`src/rtl/multicycle_ctrl.sv`:
```
// Main control FSM of the multicycle CPU: sequences fetch/decode/execute and
// drives datapath enables and mux selects, with a memory wait-state handshake.
module multicycle_ctrl #(
  parameter int IDLE_CYCLES = 1
) (
  input  logic       clk,
  input  logic       rst_n,
  input  logic [5:0] Op,
  input  logic       MemReady,
  output logic       PCWrite,
  output logic       PCWriteCond,
  output logic       BranchSel,
  output logic       IorD,
  output logic       MemRead,
  output logic       MemWrite,
  output logic       IRWrite,
  output logic       MemtoReg,
  output logic       RegDst,
  output logic       RegWrite,
  output logic       ALUSrcA,
  output logic [1:0] ALUSrcB,
  output logic [1:0] ALUOp,
  output logic [1:0] PCSource,
  output logic       Illegal,
  output logic [3:0] State
);

  typedef enum logic [3:0] {
    S_IDLE   = 4'd0,
    S_FETCH  = 4'd1,
    S_DECODE = 4'd2,
    S_MEMADR = 4'd3,
    S_MEMRD  = 4'd4,
    S_MEMWB  = 4'd5,
    S_MEMWR  = 4'd6,
    S_EXEC   = 4'd7,
    S_ALUWB  = 4'd8,
    S_BRANCH = 4'd9,
    S_JUMP   = 4'd10,
    S_ADDIEX = 4'd11,
    S_ADDIWB = 4'd12
  } state_e;

  localparam logic [5:0] OP_RTYPE = 6'h00;
  localparam logic [5:0] OP_J     = 6'h02;
  localparam logic [5:0] OP_BEQ   = 6'h04;
  localparam logic [5:0] OP_BNE   = 6'h05;
  localparam logic [5:0] OP_ADDI  = 6'h08;
  localparam logic [5:0] OP_LW    = 6'h23;
  localparam logic [5:0] OP_SW    = 6'h2B;

  localparam int CNT_W = (IDLE_CYCLES > 1) ? $clog2(IDLE_CYCLES) : 1;
  localparam logic [CNT_W-1:0] IDLE_LAST = CNT_W'(IDLE_CYCLES - 1);

  state_e           state_q, state_d;
  logic [CNT_W-1:0] idle_cnt_q, idle_cnt_d;

  // NOTE: every comb output gets a default first so no path leaves it unassigned (no latch).
  always_comb begin
    state_d    = state_q;
    idle_cnt_d = idle_cnt_q;
    case (state_q)
      S_IDLE: begin
        if (idle_cnt_q == IDLE_LAST) state_d = S_FETCH;
        else                         idle_cnt_d = idle_cnt_q + 1'b1;
      end
      S_FETCH:  if (MemReady) state_d = S_DECODE;
      S_DECODE: begin
        case (Op)
          OP_LW, OP_SW:    state_d = S_MEMADR;
          OP_RTYPE:        state_d = S_EXEC;
          OP_BEQ, OP_BNE:  state_d = S_BRANCH;
          OP_J:            state_d = S_JUMP;
          OP_ADDI:         state_d = S_ADDIEX;
          default:         state_d = S_FETCH;
        endcase
      end
      S_MEMADR: state_d = (Op == OP_LW) ? S_MEMRD : (Op == OP_SW) ? S_MEMWR : S_FETCH;
      S_MEMRD:  if (MemReady) state_d = S_MEMWB;
      S_MEMWR:  if (MemReady) state_d = S_FETCH;
      S_EXEC:   state_d = S_ALUWB;
      S_ADDIEX: state_d = S_ADDIWB;
      default:  state_d = S_FETCH;
    endcase
  end

  // NOTE: sequential state uses non-blocking assignments so all flops update together.
  always_ff @(posedge clk or negedge rst_n) begin
    if (!rst_n) begin
      state_q    <= S_IDLE;
      idle_cnt_q <= '0;
    end else begin
      state_q    <= state_d;
      idle_cnt_q <= idle_cnt_d;
    end
  end

  // Controls decode straight from the current state so reset clears them without a clock.
  always_comb begin
    PCWrite     = 1'b0;
    PCWriteCond = 1'b0;
    BranchSel   = 1'b0;
    IorD        = 1'b0;
    MemRead     = 1'b0;
    MemWrite    = 1'b0;
    IRWrite     = 1'b0;
    MemtoReg    = 1'b0;
    RegDst      = 1'b0;
    RegWrite    = 1'b0;
    ALUSrcA     = 1'b0;
    ALUSrcB     = 2'd0;
    ALUOp       = 2'd0;
    PCSource    = 2'd0;
    Illegal     = 1'b0;
    case (state_q)
      S_FETCH: begin
        MemRead = 1'b1;
        ALUSrcB = 2'd1;
        IRWrite = MemReady;
        PCWrite = MemReady;
      end
      S_DECODE: begin
        ALUSrcB = 2'd3;
        Illegal = !(Op inside {OP_LW, OP_SW, OP_RTYPE, OP_BEQ, OP_BNE, OP_J, OP_ADDI});
      end
      S_MEMADR, S_ADDIEX: begin
        ALUSrcA = 1'b1;
        ALUSrcB = 2'd2;
      end
      S_MEMRD: begin
        MemRead = 1'b1;
        IorD    = 1'b1;
      end
      S_MEMWB: begin
        RegWrite = 1'b1;
        MemtoReg = 1'b1;
      end
      S_MEMWR: begin
        MemWrite = 1'b1;
        IorD     = 1'b1;
      end
      S_EXEC: begin
        ALUSrcA = 1'b1;
        ALUOp   = 2'd2;
      end
      S_ALUWB: begin
        RegWrite = 1'b1;
        RegDst   = 1'b1;
      end
      S_BRANCH: begin
        ALUSrcA     = 1'b1;
        ALUOp       = 2'd1;
        PCSource    = 2'd1;
        PCWriteCond = 1'b1;
        BranchSel   = Op[0];
      end
      S_JUMP: begin
        PCWrite  = 1'b1;
        PCSource = 2'd2;
      end
      S_ADDIWB: RegWrite = 1'b1;
      default: ;
    endcase
  end

  assign State = state_q;

endmodule

```
`config.mk`:
```
export PLATFORM = asap7
export DESIGN_NAME = multicycle_ctrl
export DESIGN_NICKNAME = d
export VERILOG_FILES = /design/src/rtl/multicycle_ctrl.sv
export SDC_FILE = /design/constraint.sdc
export NUM_CORES = 1
export LEC_CHECK = 0
export BUFFER_PORTS_ARGS = -buffer_cell BUFx2_ASAP7_75t_R
export CAP_MARGIN = 0
export CELL_PAD_IN_SITES_DETAIL_PLACEMENT = 0
export CELL_PAD_IN_SITES_GLOBAL_PLACEMENT = 2
export CORE_AREA = 1 1 8.3 6.4
export CORNER = TC
export CTS_CLUSTER_SIZE = 8
export DETAILED_ROUTE_END_ITERATION = 10
export DIE_AREA = 0 0 9.3 7.4
export PLACE_DENSITY_LB_ADDON = 0.3
export SYNTH_ARGS = -nofsm -noshare
export SYNTH_HDL_FRONTEND = slang
export SYNTH_SLANG_ARGS = --single-unit
```
`constraint.sdc`:
```
# times in ps, capacitances in fF
create_clock -name clk -period 229 [get_ports clk]
set_input_delay 11.45 -clock clk [delete_from_list [all_inputs] [get_ports clk]]
set_output_delay 11.45 -clock clk [all_outputs]
set_load 5 [all_outputs]
```
`asap7_excerpts/config.mk`:
```
# Some lines of asap7/config.mk
# The design's config.mk overrides what is set with ?=.
export DONT_USE_CELLS          = *x1p*_ASAP7* *xp*_ASAP7*
export DONT_USE_CELLS          += SDF* ICG*
export IO_PLACER_H             ?= M4
export IO_PLACER_V             ?= M5
export PLACE_DENSITY ?= 0.60
export MIN_ROUTING_LAYER       ?= M2
export MIN_CLK_ROUTING_LAYER   ?= M4
export MAX_ROUTING_LAYER       ?= M7
```
`asap7_excerpts/tech.lef`:
```
# Some lines of asap7/lef/asap7_tech_1x_201209.lef
LAYER M2
  TYPE ROUTING ;
  DIRECTION HORIZONTAL ;
  WIDTH 0.018 ;
  PITCH 0.045 0.036 ;
END M2
LAYER M3
  TYPE ROUTING ;
  DIRECTION VERTICAL ;
  PITCH 0.036 ;
  WIDTH 0.018 ;
END M3
LAYER M4
  TYPE ROUTING ;
  DIRECTION HORIZONTAL ;
  PITCH 0.048 ;
  WIDTH 0.024 ;
END M4
LAYER M5
  TYPE ROUTING ;
  DIRECTION VERTICAL ;
  PITCH 0.048 ;
  WIDTH 0.024 ;
END M5
LAYER M6
  TYPE ROUTING ;
  DIRECTION HORIZONTAL ;
  PITCH 0.064 ;
  WIDTH 0.032 ;
END M6
LAYER M7
  TYPE ROUTING ;
  DIRECTION VERTICAL ;
  PITCH 0.064 ;
  WIDTH 0.032 ;
  TYPE ROUTING ;
  DIRECTION VERTICAL ;
END M7
# Some lines of asap7/lef/asap7sc7p5t_28_R_1x_220121a.lef
SITE asap7sc7p5t
  CLASS CORE ;
  SIZE 0.054 BY 0.270 ;
END asap7sc7p5t
```
`asap7_excerpts/setRC.tcl`:
```
# Some lines of asap7/setRC.tcl
# Resistance in kohm and capacitance in fF, per um of wire. Final timing uses extracted values instead.
set_layer_rc -layer M2 -resistance 4.62311E-02 -capacitance 1.84542E-01
set_layer_rc -layer M3 -resistance 3.63251E-02 -capacitance 1.53955E-01
set_layer_rc -layer M4 -resistance 2.03083E-02 -capacitance 1.89434E-01
set_layer_rc -layer M5 -resistance 1.93005E-02 -capacitance 1.71593E-01
set_layer_rc -layer M6 -resistance 1.18619E-02 -capacitance 1.76146E-01
set_layer_rc -layer M7 -resistance 1.25311E-02 -capacitance 1.47030E-01
set_wire_rc -signal -resistance 3.23151E-02 -capacitance 1.73323E-01
set_wire_rc -clock -resistance 5.13971E-02 -capacitance 1.44549E-01
```
`asap7_excerpts/cells.lib`:
```
/* An excerpt, not the whole library; the values are those that the flow read. It holds, for a
   selection of cell families, the type with the most total area after synthesis of run 1. It also
   covers part of the worst setup path after layout of run 1. Delay tables are given for some arcs
   of that path, cut to the rows and columns near its slews and loads. Of an arc's conditions, only
   those that set its delay on the path are kept. All files have the units and conditions of the
   first. Everything else is left out. */
/* asap7/lib/NLDM/asap7sc7p5t_AO_RVT_TT_nldm_211120.lib.gz */
library (asap7sc7p5t_AO_RVT_TT_nldm_211120) {
  delay_model : table_lookup;
  capacitive_load_unit (1,ff);
  leakage_power_unit : "1pW";
  time_unit : "1ps";
  voltage_unit : "1V";
  nom_temperature : 25;
  nom_voltage : 0.7;
  operating_conditions (PVT_0P7V_25C) {
    process : 1;
    temperature : 25;
    voltage : 0.7;
  }
  lu_table_template (delay_template_7x7_x1) {
    variable_1 : input_net_transition;
    variable_2 : total_output_net_capacitance;
  }
  cell (AO21x1_ASAP7_75t_R) {
    area : 0.08748;
    pin (Y) {
      direction : output;
      function : "(A1 * A2) + (B)";
      timing () {
        related_pin : "B";
        timing_sense : positive_unate;
        timing_type : combinational;
        when : "(!A1 * A2)";
        cell_rise (delay_template_7x7_x1) {
          index_1 ("5, 10");
          index_2 ("0.72, 1.44");
          values ( \
            "13.7514, 16.8361", \
            "15.5146, 18.6053" \
          );
        }
      }
    }
    pin (A1) {
      direction : input;
      capacitance : 0.556025;
      rise_capacitance : 0.556025;
      fall_capacitance : 0.547479;
    }
    pin (A2) {
      direction : input;
      capacitance : 0.57002;
      rise_capacitance : 0.57002;
      fall_capacitance : 0.56961;
    }
    pin (B) {
      direction : input;
      capacitance : 0.570737;
      rise_capacitance : 0.56451;
      fall_capacitance : 0.570737;
    }
  }
}
/* asap7/lib/NLDM/asap7sc7p5t_INVBUF_RVT_TT_nldm_220122.lib.gz */
library (asap7sc7p5t_INVBUF_RVT_TT_nldm_211120) {
  lu_table_template (delay_template_7x7_x1) {
    variable_1 : input_net_transition;
    variable_2 : total_output_net_capacitance;
  }
  cell (BUFx6f_ASAP7_75t_R) {
    area : 0.1458;
    pin (Y) {
      direction : output;
      function : "A";
      timing () {
        related_pin : "A";
        timing_sense : positive_unate;
        timing_type : combinational;
        cell_rise (delay_template_7x7_x1) {
          index_1 ("20, 40, 80");
          index_2 ("2.88, 5.76");
          values ( \
            "19.7255, 22.1322", \
            "24.7103, 27.1907", \
            "31.5073, 34.1041" \
          );
        }
        cell_fall (delay_template_7x7_x1) {
          index_1 ("10, 20, 40");
          index_2 ("2.88, 5.76, 11.52");
          values ( \
            "17.6858, 19.9362, 23.7036", \
            "21.2604, 23.4789, 27.2467", \
            "27.2737, 29.6023, 33.501" \
          );
        }
      }
    }
    pin (A) {
      direction : input;
      capacitance : 1.20287;
      rise_capacitance : 1.20169;
      fall_capacitance : 1.20287;
    }
  }
  cell (INVx6_ASAP7_75t_R) {
    area : 0.11664;
    pin (Y) {
      direction : output;
      function : "!A";
      timing () {
        related_pin : "A";
        timing_sense : negative_unate;
        timing_type : combinational;
        cell_rise (delay_template_7x7_x1) {
          index_1 ("5, 10, 20");
          index_2 ("5.76, 11.52");
          values ( \
            "7.6711, 11.603", \
            "9.53525, 13.4342", \
            "12.6904, 17.1762" \
          );
        }
      }
    }
    pin (A) {
      direction : input;
      capacitance : 3.48244;
      rise_capacitance : 3.48244;
      fall_capacitance : 3.48142;
    }
  }
}
/* asap7/lib/NLDM/asap7sc7p5t_SEQ_RVT_TT_nldm_220123.lib */
library (asap7sc7p5t_SEQ_RVT_TT_nldm_220123) {
  lu_table_template (delay_template_7x7) {
    variable_1 : input_net_transition;
    variable_2 : total_output_net_capacitance;
  }
  cell (DFFASRHQNx1_ASAP7_75t_R) {
    area : 0.37908;
    leakage_power () {
      value : 288.555;
    }
    pin (QN) {
      direction : output;
      function : "IQN";
      timing () {
        related_pin : "CLK";
        timing_sense : non_unate;
        timing_type : rising_edge;
        cell_fall (delay_template_7x7) {
          index_1 ("5, 10");
          index_2 ("0.72, 1.44");
          values ( \
            "52.3163, 58.133", \
            "54.0278, 59.8579" \
          );
        }
      }
    }
    pin (CLK) {
      direction : input;
      capacitance : 0.462899;
      rise_capacitance : 0.462899;
      fall_capacitance : 0.461096;
    }
    pin (D) {
      direction : input;
      capacitance : 0.561679;
      rise_capacitance : 0.561679;
      fall_capacitance : 0.558755;
    }
    pin (RESETN) {
      direction : input;
      capacitance : 0.73979;
      rise_capacitance : 0.73979;
      fall_capacitance : 0.737324;
    }
    pin (SETN) {
      direction : input;
      capacitance : 1.07945;
      rise_capacitance : 1.07724;
      fall_capacitance : 1.07945;
    }
    ff (IQN,IQNN) {
      clear : "!SETN";
      clocked_on : "CLK";
      next_state : "!D";
      preset : "!RESETN";
    }
  }
}
/* asap7/lib/NLDM/asap7sc7p5t_SIMPLE_RVT_TT_nldm_211120.lib.gz */
library (asap7sc7p5t_SIMPLE_RVT_TT_nldm_211120) {
  lu_table_template (delay_template_7x7_x1) {
    variable_1 : input_net_transition;
    variable_2 : total_output_net_capacitance;
  }
  cell (AND3x1_ASAP7_75t_R) {
    area : 0.08748;
    leakage_power () {
      value : 100.76;
    }
    pin (Y) {
      direction : output;
      function : "(A * B * C)";
    }
    pin (A) {
      direction : input;
      capacitance : 0.589755;
      rise_capacitance : 0.589102;
      fall_capacitance : 0.589755;
    }
    pin (B) {
      direction : input;
      capacitance : 0.553015;
      rise_capacitance : 0.553015;
      fall_capacitance : 0.541101;
    }
    pin (C) {
      direction : input;
      capacitance : 0.55229;
      rise_capacitance : 0.55229;
      fall_capacitance : 0.539277;
    }
  }
  cell (AND4x2_ASAP7_75t_R) {
    area : 0.11664;
    pin (Y) {
      direction : output;
      function : "(A * B * C * D)";
      timing () {
        related_pin : "B";
        timing_sense : positive_unate;
        timing_type : combinational;
        cell_rise (delay_template_7x7_x1) {
          index_1 ("10, 20");
          index_2 ("1.44, 2.88");
          values ( \
            "35.3562, 40.0818", \
            "37.5603, 42.3004" \
          );
        }
      }
    }
    pin (A) {
      direction : input;
      capacitance : 0.594102;
      rise_capacitance : 0.593134;
      fall_capacitance : 0.594102;
    }
    pin (B) {
      direction : input;
      capacitance : 0.551155;
      rise_capacitance : 0.551155;
      fall_capacitance : 0.540222;
    }
    pin (C) {
      direction : input;
      capacitance : 0.548683;
      rise_capacitance : 0.548683;
      fall_capacitance : 0.536434;
    }
    pin (D) {
      direction : input;
      capacitance : 0.565816;
      rise_capacitance : 0.565816;
      fall_capacitance : 0.553128;
    }
  }
  cell (NOR2x1_ASAP7_75t_R) {
    area : 0.08748;
    leakage_power () {
      value : 82.0628;
    }
    pin (Y) {
      direction : output;
      function : "(!A * !B)";
    }
    pin (A) {
      direction : input;
      capacitance : 1.00136;
      rise_capacitance : 0.963743;
      fall_capacitance : 1.00136;
    }
    pin (B) {
      direction : input;
      capacitance : 1.01718;
      rise_capacitance : 1.01718;
      fall_capacitance : 1.01471;
    }
  }
}
```
---- Use of the excerpt's cells after synthesis of run 1 ----
cells by type
  cell              count  total area (µm²)
  DFFASRHQNx1       4      1.516
  AND3x1            7      0.612
  NOR2x1            6      0.525
  AO21x1            4      0.350
  BUFx6f            2      0.292
  AND4x2            1      0.117
  INVx6             1      0.117
  other types (27)  53     5.424
  total             78     8.952

---- Worst setup path after layout of run 1, arc by arc ----
Extracted parasitics: loads include the wires, and delays are computed at the effective capacitance, not at the whole load.
start of the path
  path type ............................... register to output
  clock arrival at the launching flip-flop .. 33.6 ps
arcs
  cell         arc      edges       input wire delay (ps)  input transition (ps)  load (fF)  cell delay (ps)
  DFFASRHQNx1  CLK->QN  rise->fall  0.0                    9.2                    1.32       58.6
  BUFx6f       A->Y     fall->fall  0.1                    26.5                   6.32       25.7
  INVx6        A->Y     fall->rise  0.3                    12.5                   4.47       9.2
  AND4x2       B->Y     rise->rise  0.5                    10.4                   2.44       38.6
  BUFx6f       A->Y     rise->rise  0.1                    21.8                   3.11       20.3
  AO21x1       B->Y     rise->rise  0.4                    9.3                    0.70       15.2
  BUFx3        A->Y     rise->rise  0.1                    11.0                   5.25       23.1
end of the path
  arrival time ............................ 226.2 ps
  required time ........................... 217.6 ps
  setup slack ............................. -8.6 ps

==> impl_summary.log, run 1 <==
INFO  metric diodes = 0
INFO  metric floorplan.initialDensity = 24.12%
INFO  metric count_of_different_cell_masters_after_synthesis = 34
INFO  metric fillers = 213
INFO  metric max_slew_margin = 84.12%
INFO  metric dpl.cell_count = 150
INFO  metric failed_checks = negative setup slack
INFO  metric coreArea = 37.12 um^2
INFO  metric worst_slack_on_hold_paths = 15.68 ps
INFO  metric synthesis.area_per_instance = 0.1148 um^2
INFO  metric synth_register_bits = 4
INFO  metric final_antenna_net_count = 0
INFO  metric mostFrequentLayoutCells = BUFx2_ASAP7_75t_R, BUFx3_ASAP7_75t_R, BUFx6f_ASAP7_75t_R
INFO  metric final.min_clock_period = 237.6 ps
INFO  metric critical_path_cell_count = 6
INFO  metric cts.root.buffer_cell = BUFx2_ASAP7_75t_R
INFO  metric yosys_warnings = 1
INFO  metric floorplan.io_pins = 31
INFO  metric first_pass_iteration_count_of_the_detailed_router = 2
INFO  metric final.setup.worst_slack = -8.649 ps
INFO  metric avgRoutedWirePerCell = 1.451 um
INFO  metric grt_pass1_vias = 915
INFO  metric cts_max_level = 1
INFO  metric areaGrowthSynthToFinish = 60.10%
INFO  metric count_of_cells_along_the_worst_register_to_register_path = 8
INFO  metric grt_util_all_layers = 4.471%
INFO  metric ys.flop_type = DFFASRHQNx1_ASAP7_75t_R
INFO  metric first_iter_violations = 31
INFO  metric clk_pin_slew = 9 ps
INFO  metric grt_first_pass_wirelength = 391 um
INFO  metric outcome = complete, but fails checks
INFO  metric setup_viol = 9
INFO  metric report.final.hold_viol_count = 0
INFO  metric delay_contributed_by_the_slowest_stage_of_the_critical_path = 59 ps
INFO  metric worstPathRequired = 218 ps
INFO  metric worstPathBufferInverterCount = 4
INFO  metric preCtsSetupSlack = 5.183 ps
INFO  metric dp.final_hpwl = 194.4 um
INFO  metric asyncSetResetFlopFracSynth = 100.0%
INFO  metric crit_top_cell = BUFx6f_ASAP7_75t_R
INFO  metric syn-instance-count = 78
INFO  metric drcViolationCount = 0
INFO  metric num-nets-final = 137
INFO  metric numCtsBuffers = 3
INFO  metric setup_repair_after_global_routing_missed_its_margin = true
INFO  metric clock_sink_count = 4
INFO  metric wirelength = 238 um
INFO  metric post_route_cells_drive_above_1_share = 61.90%
INFO  metric cap_violations = 0
INFO  metric critical_path.startpoint_type = flop
INFO  metric largest_reg_flops = 4
INFO  metric final_min_period_over_clock_period = 103.8%
INFO  metric avgViaCountPerCell = 5.518
INFO  metric tightestPinTransition = 50.81 ps
INFO  metric globalRoute.totalOverflow = 0
INFO  metric dr_total_vias = 905
INFO  metric arrival = 226 ps
INFO  metric synth.cell_area = 8.952 um^2
INFO  metric tritoncts_clock_tree = done
INFO  metric power.leakage = 14.95 nW
INFO  metric hold_class = in -> async
INFO  metric number_of_non_filler_instances_in_the_completed_layout = 164
INFO  metric port_buffers = 30
INFO  metric largest_net_degree_at_the_start_of_global_routing = 16
INFO  metric die-height = 7.400 um
INFO  metric max-clock-path-buffers = 2
INFO  metric cp-end-kind = primary output
INFO  metric critical_path_class = reg -> out
INFO  metric critical-path-slowest-cell = DFFASRHQNx1_ASAP7_75t_R
INFO  metric row_count = 19
INFO  metric worst_clock_skew = 1.191 ps
INFO  metric power-per-cell-area = 26610 nW/um^2
INFO  metric vdd_drop_max = 4.661 mV
INFO  metric report.final.slew_viol_count = 0
INFO  metric timing.critical_path.max_delay_family = buffers and inverters
INFO  metric die_footprint = 68.82 um^2
INFO  metric worstSkewPairLatency = 34 ps
INFO  metric critical_path.max_fanout = 6
INFO  metric fp.dieW = 9.300 um
INFO  metric gpl.final_weighted_congestion = 0.4705
INFO  metric cell_by_cell_listing_of_the_critical_path = BUFx6f -> INVx6 -> AND4x2 -> BUFx6f -> AO21x1 -> BUFx3
INFO  metric layout_commonest_cell = BUFx2_ASAP7_75t_R
INFO  metric ys_seq_area_share = 16.94%
INFO  metric fmax = 4.208 GHz
==> path summary, 6_finish.rpt <==
kind | startpoint | to | slack (ps)
worst min-delay path | rst_n | State[2] | 16
worst max-delay path | State[0] | MemRead | -9
worst max register to register | State[0] | State[2] | -1
worst min register to register | State[3] | State[3] | 103
min in group clk | MemReady | State[1] | 31
max in group asynchronous | rst_n | State[3] | 198
==> power breakdown <==
group | leakage [nW] | switching (mW) | internal, mW | total (mW)
Sequential | 0.643 | 0.00621 | 0.0276 | 0.0338
Combinational | 14.1 | 0.163 | 0.164 | 0.327
Clock | 0.205 | 0.00767 | 0.0131 | 0.0208
Total | 14.9 | 0.177 | 0.205 | 0.381
==> per-stage QoR <==
stage	utilization [%]	cell area, um^2	power [mW]	TNS [ps]
2_1_floorplan	-	9.142	0.2417	-2.156
3_3_place_gp	33.43	12.41	0.3058	0
3_5_place_dp	33.43	12.41	0.3048	0
4_1_cts	37.71	14.00	0.3761	-53.94
5_1_grt	38.61	14.33	0.3961	-131.1
6_report	38.61	14.33	0.3814	-50.64
==> kinds of logic after synthesis <==
kind of cell	Yosys count	share of synthesized area [%]
simple gates	41	43.00
compound gates	17	21.50
buf+inv	13	14.33
other cells	1	0.4886
xor+xnor	2	3.746
flops	4	16.94
==> synthesized netlist by cell type (3+ instances only) <==
master | instances | share of area (%)
AO21x1_ASAP7_75t_R | 4 | 3.9
OR3x1_ASAP7_75t_R | 6 | 5.9
INVx1_ASAP7_75t_R | 3 | 1.5
AO32x1_ASAP7_75t_R | 3 | 3.9
NOR2x1_ASAP7_75t_R | 6 | 5.9
OA21x2_ASAP7_75t_R | 4 | 4.6
DFFASRHQNx1_ASAP7_75t_R | 4 | 17
NAND2x1_ASAP7_75t_R | 4 | 3.9
AND2x2_ASAP7_75t_R | 6 | 5.9
AND3x1_ASAP7_75t_R | 7 | 6.8
AND4x1_ASAP7_75t_R | 3 | 3.4
==> cell type report <==
cell class	count	area [um^2]	share of cell area (%)
timing repair buffer	49	4.636	32.35
tap	38	1.108	7.731
multi-input combinational	60	6.269	43.74
sequential	4	1.516	10.58
clock buffer	3	0.2187	1.526
tie	4	0.1750	1.221
inverter	6	0.4082	2.848
==> per-layer routing <==
layer  GRT usage (%)  part of all wire (%)  routed length [um]  vias up
M7                 0                     0                   0        -
M6                 0                     0                   0        0
M5             1.468                   4.6                  11        0
M4             2.125                    11                  25       15
M3             8.288                    42                  99       64
M2             10.00                    43                 103      460
M1                 -                     -                   -      366
==> worst reg2reg max path, stage by stage (launching register included) <==
cell,delay (ps)
DFFASRHQNx1_ASAP7_75t_R,59
BUFx6f_ASAP7_75t_R,26
INVx6_ASAP7_75t_R,10
AND4x2_ASAP7_75t_R,39
BUFx6f_ASAP7_75t_R,20
BUFx3_ASAP7_75t_R,17
OAI21x1_ASAP7_75t_R,10
OA21x2_ASAP7_75t_R,20
AO21x2_ASAP7_75t_R,24
==> repair_timing <==
item,in CTS,in global routing
gates resized for setup,22,9
setup buffers,7,1
endpoints found under the setup margin,9,17
pin swaps,9,5
hold buffers,2,1
hold endpoints to repair,4,2
Power figures use the tool's default switching activity.
==> run 2: changes to the inputs <==
- REMOVE_ABC_BUFFERS: not set -> 1
==> run 2 against run 1 <==
The run ends with negative hold slack, negative setup slack unresolved. Highest routed layer unchanged. Combinational power rose by 4%. First-iteration DRC count is 61% lower. Die area stayed put.
==> impl_summary.log, run 2 (synthesis gave the netlist of run 1 again) <==
INFO  metric numCtsBuffers = 3
INFO  metric setup_repair_after_global_routing_missed_its_margin = true
INFO  metric clk_pin_slew = 9 ps
INFO  metric drcViolationCount = 0
INFO  metric die-height = 7.400 um
INFO  metric dpl.cell_count = 150
INFO  metric grt_first_pass_wirelength = 416 um
INFO  metric failed_checks = negative hold slack, negative setup slack
INFO  metric avgViaCountPerCell = 5.562
INFO  metric floorplan.initialDensity = 24.12%
INFO  metric final_antenna_net_count = 0
INFO  metric critical_path_class = reg -> out
INFO  metric coreArea = 37.12 um^2
INFO  metric outcome = complete, but fails checks
INFO  metric preCtsSetupSlack = 5.449 ps
INFO  metric largest_net_degree_at_the_start_of_global_routing = 10
INFO  metric fp.dieW = 9.300 um
INFO  metric max-clock-path-buffers = 2
INFO  metric gpl.final_weighted_congestion = 0.4733
INFO  metric final.setup.worst_slack = -10.96 ps
INFO  metric grt_pass1_vias = 941
INFO  metric post_route_cells_drive_above_1_share = 61.07%
INFO  metric tightestPinTransition = 48.85 ps
INFO  metric critical_path.startpoint_type = flop
INFO  metric cts_max_level = 1
INFO  metric power-per-cell-area = 26650 nW/um^2
INFO  metric max_slew_margin = 84.73%
INFO  metric final_min_period_over_clock_period = 104.8%
INFO  metric wirelength = 263 um
INFO  metric cap_violations = 0
INFO  metric cp-end-kind = primary output
INFO  metric die_footprint = 68.82 um^2
INFO  metric dr_total_vias = 940
INFO  metric fmax = 4.167 GHz
INFO  metric clock_sink_count = 4
INFO  metric largest_reg_flops = 4
INFO  metric arrival = 229 ps
INFO  metric num-nets-final = 142
INFO  metric floorplan.io_pins = 31
INFO  metric worst_clock_skew = 1.262 ps
INFO  metric report.final.hold_viol_count = 2
INFO  metric worstPathRequired = 218 ps
INFO  metric worstSkewPairLatency = 34 ps
INFO  metric globalRoute.totalOverflow = 0
INFO  metric cts.root.buffer_cell = BUFx2_ASAP7_75t_R
INFO  metric first_iter_violations = 12
INFO  metric mostFrequentLayoutCells = BUFx3_ASAP7_75t_R, BUFx2_ASAP7_75t_R, BUFx6f_ASAP7_75t_R
INFO  metric grt_util_all_layers = 4.858%
INFO  metric port_buffers = 30
INFO  metric report.final.slew_viol_count = 0
INFO  metric diodes = 0
INFO  metric avgRoutedWirePerCell = 1.556 um
INFO  metric setup_viol = 7
INFO  metric vdd_drop_max = 4.078 mV
INFO  metric power.leakage = 15.91 nW
INFO  metric worst_slack_on_hold_paths = -0.1709 ps
INFO  metric dp.final_hpwl = 208.1 um
INFO  metric hold_class = in -> async
INFO  metric layout_commonest_cell = BUFx3_ASAP7_75t_R
INFO  metric row_count = 19
INFO  metric areaGrowthSynthToFinish = 65.64%
INFO  metric number_of_non_filler_instances_in_the_completed_layout = 169
INFO  metric critical_path.max_fanout = 3
INFO  metric tritoncts_clock_tree = done
INFO  metric final.min_clock_period = 240.0 ps
INFO  metric first_pass_iteration_count_of_the_detailed_router = 2
==> run 2: cell count changes in the layout (fill, tap and decap cells not counted) <==
cell	change
BUFx6f_ASAP7_75t_R	-2
AND3x1_ASAP7_75t_R	+1
BUFx4f_ASAP7_75t_R	-1
BUFx3_ASAP7_75t_R	+5
BUFx12f_ASAP7_75t_R	+1
AND2x2_ASAP7_75t_R	-2
OR3x1_ASAP7_75t_R	+1
INVx3_ASAP7_75t_R	-1
OR3x2_ASAP7_75t_R	-1
INVx1_ASAP7_75t_R	+1
BUFx2_ASAP7_75t_R	+2
AND3x2_ASAP7_75t_R	-1
AND2x4_ASAP7_75t_R	+2
==> run 2: per-stage QoR <==
stage          total power [mW]  TNS, ps  cell area [um^2]  utilization [%]
2_1_floorplan            0.2168   -350.4             8.179                -
3_3_place_gp             0.2993        0             12.29            33.11
3_5_place_dp             0.2979        0             12.29            33.11
4_1_cts                  0.3804   -46.69             14.38            38.73
5_1_grt                  0.4092   -123.5             14.83            39.95
6_report                 0.3951   -46.30             14.83            39.95
==> run 2: worst paths after layout <==
kind | end | cells after the start | start | slack, ps
worst max register to register | State[2] | 7 | State[1] | -5
min in group clk | State[2] | 4 | MemReady | 36
worst min-delay path | State[2] | 3 | rst_n | -0.2
worst min register to register | State[3] | 4 | State[0] | 106
max in group asynchronous | State[1] | 3 | rst_n | 214
worst max-delay path | MemRead | 5 | State[1] | -11
==> run 2: report_power, final <==
part | leakage (nW) | internal [mW] | switching (mW)
Sequential | 0.643 | 0.0276 | 0.00627
Combinational | 15.1 | 0.173 | 0.167
Clock | 0.205 | 0.0131 | 0.00786
==> run 2: timing repair <==
item	4_1_cts	5_1_grt
gates resized for setup	24	4
hold buffers	2	0
pin swaps	7	13
setup endpoints to repair	15	14
hold endpoints to repair	4	0
setup buffers	10	4
==> run 2: routing by layer <==
layer  up-vias  wire length (um)  GRT usage, %  part of all wire (%)
M1         376                 -             -                     -
M2         494               118         11.42                    45
M3          52               110         8.929                    42
M4          18                17         1.181                   6.5
M5           0                16         2.268                   6.1
M6           0                 0             0                     0
M7           -                 0             0                     0
==> run 2: cell type report <==
cell class / instances / area (um^2)
fill: 198 / 22.29
multi-input combinational: 60 / 6.357
timing repair buffer: 54 / 5.074
sequential: 4 / 1.516
tap: 38 / 1.108
inverter: 6 / 0.3791
clock buffer: 3 / 0.2187
tie: 4 / 0.1750
==> run 2: critical path: stages (launching register included) <==
cell and delay [ps]:
DFFASRHQNx1_ASAP7_75t_R 68, BUFx3_ASAP7_75t_R 26, AND4x2_ASAP7_75t_R 40, BUFx6f_ASAP7_75t_R 20
AO21x1_ASAP7_75t_R 15, BUFx3_ASAP7_75t_R 23
==> run 3: changes to the inputs <==
- ABC_AREA: not set -> 1
- CORE_AREA: 1 1 8.3 6.4 -> 1 1 8.6 6.6
- DIE_AREA: 0 0 9.3 7.4 -> 0 0 9.6 7.6
==> run 3 against run 2 <==
The run ends with negative setup slack unresolved. Sequential share of layout area fell by 0.85 points. Final cell count rose by 8.9%. Synthesized cell count rose by 14%. Clock-buffer cell count did not move. Utilization fell by 0.34 points. Setup slack got worse by 1.3 ps. Critical path type unchanged. Largest cell class unchanged.
==> impl_summary.log, run 3 <==
INFO  metric outcome = complete, but fails checks
INFO  metric failed_checks = negative setup slack
INFO  metric ys_top_cells_by_count = NOR2x1_ASAP7_75t_R, AND2x2_ASAP7_75t_R, NAND2x1_ASAP7_75t_R
INFO  metric globalRoute.totalOverflow = 0
INFO  metric port_buffers = 30
INFO  metric floorplan.io_pins = 31
INFO  metric timing.critical_path.max_delay_family = flip-flops
INFO  metric comb_power_share = 87.6%
INFO  metric m2_length = 101 um
INFO  metric yosys.cell_count.top_type = NOR2x1_ASAP7_75t_R
INFO  metric power.switching_fraction = 50.20%
INFO  metric finish.utilization = 39.61%
INFO  metric power_report.internal_total = 0.2309 mW
INFO  metric final_min_period_over_clock_period = 105.4%
INFO  metric synth_register_bits = 4
INFO  metric area_share_of_the_largest_cell_type_after_synthesis = 15.69%
INFO  metric areaGrowthSynthToFinish = 67.26%
INFO  metric final.min_clock_period = 241.3 ps
INFO  metric mostFrequentLayoutCells = BUFx2_ASAP7_75t_R, NOR2x1_ASAP7_75t_R, BUFx3_ASAP7_75t_R
INFO  metric regToRegStartpoint = State[3]
INFO  metric clock_sink_count = 4
INFO  metric vdd_drop_max = 4.794 mV
INFO  metric delay_contributed_by_the_slowest_stage_of_the_critical_path = 78 ps
INFO  metric cts.root.buffer_cell = BUFx2_ASAP7_75t_R
INFO  metric worstPathBufferInverterCount = 3
INFO  metric cell_by_cell_listing_of_the_critical_path = INVx3 -> NOR2x2 -> NAND2x2 -> INVx2 -> OR3x1 -> BUFx3
INFO  metric first_iter_violations = 2
INFO  metric hold_class = in -> reg
INFO  metric fmax = 4.144 GHz
INFO  metric preCtsSetupSlack = -3.053 ps
INFO  metric numCtsBuffers = 3
INFO  metric row_count = 20
INFO  metric power.leakage = 16.58 nW
INFO  metric count_of_different_cell_masters_after_synthesis = 21
INFO  metric ys_seq_area_share = 15.69%
INFO  metric syn-instance-count = 89
INFO  metric number_of_non_filler_instances_in_the_completed_layout = 184
INFO  metric dr_total_vias = 923
INFO  metric synth_area_leader_cell = DFFASRHQNx1_ASAP7_75t_R
INFO  metric cp-end-kind = primary output
INFO  metric critical_path.startpoint_type = flop
INFO  metric timing.rr.end = State[1]
INFO  metric holdCritStartpoint = Op[3]
INFO  metric power.sequential.fraction = 7.9%
INFO  metric hold_path_depth = 3
INFO  metric synth.cell_area = 9.667 um^2
INFO  metric num-nets-final = 155
INFO  metric diodes = 0
INFO  metric critical_path.max_fanout = 5
INFO  metric largest_reg_flops = 4
INFO  metric ys.flop_type = DFFASRHQNx1_ASAP7_75t_R
INFO  metric grt_pass1_vias = 903
INFO  metric coreArea = 40.82 um^2
INFO  metric wirelength = 236 um
INFO  metric fp.dieW = 9.600 um
INFO  metric first_pass_iteration_count_of_the_detailed_router = 2
INFO  metric worst_clock_skew = 1.414 ps
INFO  metric largest_net_degree_at_the_start_of_global_routing = 7
INFO  metric max_slew_margin = 81.47%
INFO  metric route.m4.wl = 19 um
INFO  metric final.setup.worst_slack = -12.30 ps
INFO  metric floorplan.initialDensity = 23.68%
INFO  metric synth.area.top_cells = DFFASRHQNx1_ASAP7_75t_R, NOR2x1_ASAP7_75t_R, AND2x2_ASAP7_75t_R
INFO  metric gpl.final_weighted_congestion = 0.4770
INFO  metric drcViolationCount = 0
INFO  metric power.clock.fraction = 4.5%
INFO  metric final_antenna_net_count = 0
INFO  metric power-per-cell-area = 28680 nW/um^2
INFO  metric asyncSetResetFlopFracSynth = 100.0%
INFO  metric length_of_routed_m3_wiring = 101 um
INFO  metric critical_path_class = reg -> out
INFO  metric tritoncts_clock_tree = done
INFO  metric avgViaCountPerCell = 5.016
INFO  metric avgRoutedWirePerCell = 1.283 um
INFO  metric grt_first_pass_wirelength = 376 um
INFO  metric die_footprint = 72.96 um^2
INFO  metric report.final.hold_viol_count = 0
INFO  metric power = 0.4637 mW
INFO  metric setup_viol = 8
INFO  metric count_of_cells_along_the_worst_register_to_register_path = 7
INFO  metric worstPathRequired = 218 ps
INFO  metric report.final.slew_viol_count = 0
INFO  metric hold_end = State[1]
INFO  metric synthesis.area_per_instance = 0.1086 um^2
INFO  metric setup-tns-final = -51.94 ps
INFO  metric arrival = 230 ps
INFO  metric worstSkewPairLatency = 34 ps
INFO  metric layout_commonest_cell = BUFx2_ASAP7_75t_R
INFO  metric reg2reg_setup_slack = -8 ps
INFO  metric setup_repair_after_global_routing_missed_its_margin = true
INFO  metric dpl.cell_count = 164
INFO  metric cts_max_level = 1
INFO  metric dp.final_hpwl = 200.5 um
INFO  metric critical-path-slowest-cell = DFFASRHQNx1_ASAP7_75t_R
INFO  metric tightestPinTransition = 59.31 ps
INFO  metric yosys_warnings = 1
INFO  metric clk_pin_slew = 10 ps
INFO  metric max-clock-path-buffers = 2
INFO  metric grt_util_all_layers = 4.080%
INFO  metric die-height = 7.600 um
INFO  metric post_route_cells_drive_above_1_share = 59.03%
INFO  metric total_switching_power = 0.2328 mW
INFO  metric cap_violations = 0
[run 3: kinds of logic (layout without fill, tap and decap cells)]
kind of cell           Yosys count  after routing  share of synthesized area (%)
buffers and inverters           14             66                          8.899
and+or+nand+nor                 57             57                          60.18
AOI/OAI and AO/OA               13             13                          14.78
DFF                              4              4                          15.69
other                            1              4                         0.4525
[run 3: final cells by class]
cell class | count | area, um^2
Inverter | 12 | 0.7144
Tie cell | 4 | 0.1750
Fill cell | 222 | 24.65
Multi-Input combinational cell | 70 | 7.480
Tap cell | 40 | 1.166
Clock buffer | 3 | 0.2187
Timing Repair Buffer | 51 | 4.899
Sequential cell | 4 | 1.516
[run 3: what timing repair did]
action	4_1_cts	5_1_grt
hold endpoints to repair	4	2
pin swaps	6	4
setup buffers	12	2
hold buffers	2	1
resized for setup	17	13
endpoints found under the setup margin	11	14
[run 3: worst max path at each step]
| stage | endpoint | startpoint | cells past startpoint | slack [ps] |
|---|---|---|---|---|
| 6_report | ALUSrcA | State[3] | 6 | -12 |
| 5_1_grt | ALUSrcA | State[3] | 6 | -20 |
| 4_1_cts | ALUSrcA | State[3] | 6 | -13 |
| 3_5_place_dp | State[1] | State[3] | 6 | -3 |
| 3_3_place_gp | State[1] | State[3] | 6 | -7 |
| 2_1_floorplan | ALUSrcA | State[1] | 4 | -31 |
[run 3: worst min-delay path, delay by kind of cell]
family,cells,cell delay [ps]
AO/OA/AOI/OAI,2,22
buffers and inverters,1,18
[run 3: through the flow]
stage          hold slack, ps  cell area (um^2)
3_5_place_dp            6.681             13.47
5_1_grt                 5.537             16.17
2_1_floorplan          -9.713             9.652
6_report                5.924             16.17
4_1_cts                0.3225             15.40
3_3_place_gp            6.515             13.47
[run 3: per-layer routing]
metal	vias to the layer above	track usage, %	part of all wire, %
M6	0	0	0
M2	478	9.241	43
M4	22	2.130	8.1
M5	0	2.135	5.5
M3	43	6.824	43
M7	-	0	0
M1	380	-	-
[run 3: power groups by stage]
stage	logic [mW]	clock network [mW]	registers, mW
after global placement	0.316	0	0.0402
after floorplan	0.220	0	0.0540
after detailed placement	0.314	0	0.0405
final	0.406	0.0208	0.0365
after global routing	0.422	0.0226	0.0370
after CTS	0.383	0.0212	0.0367
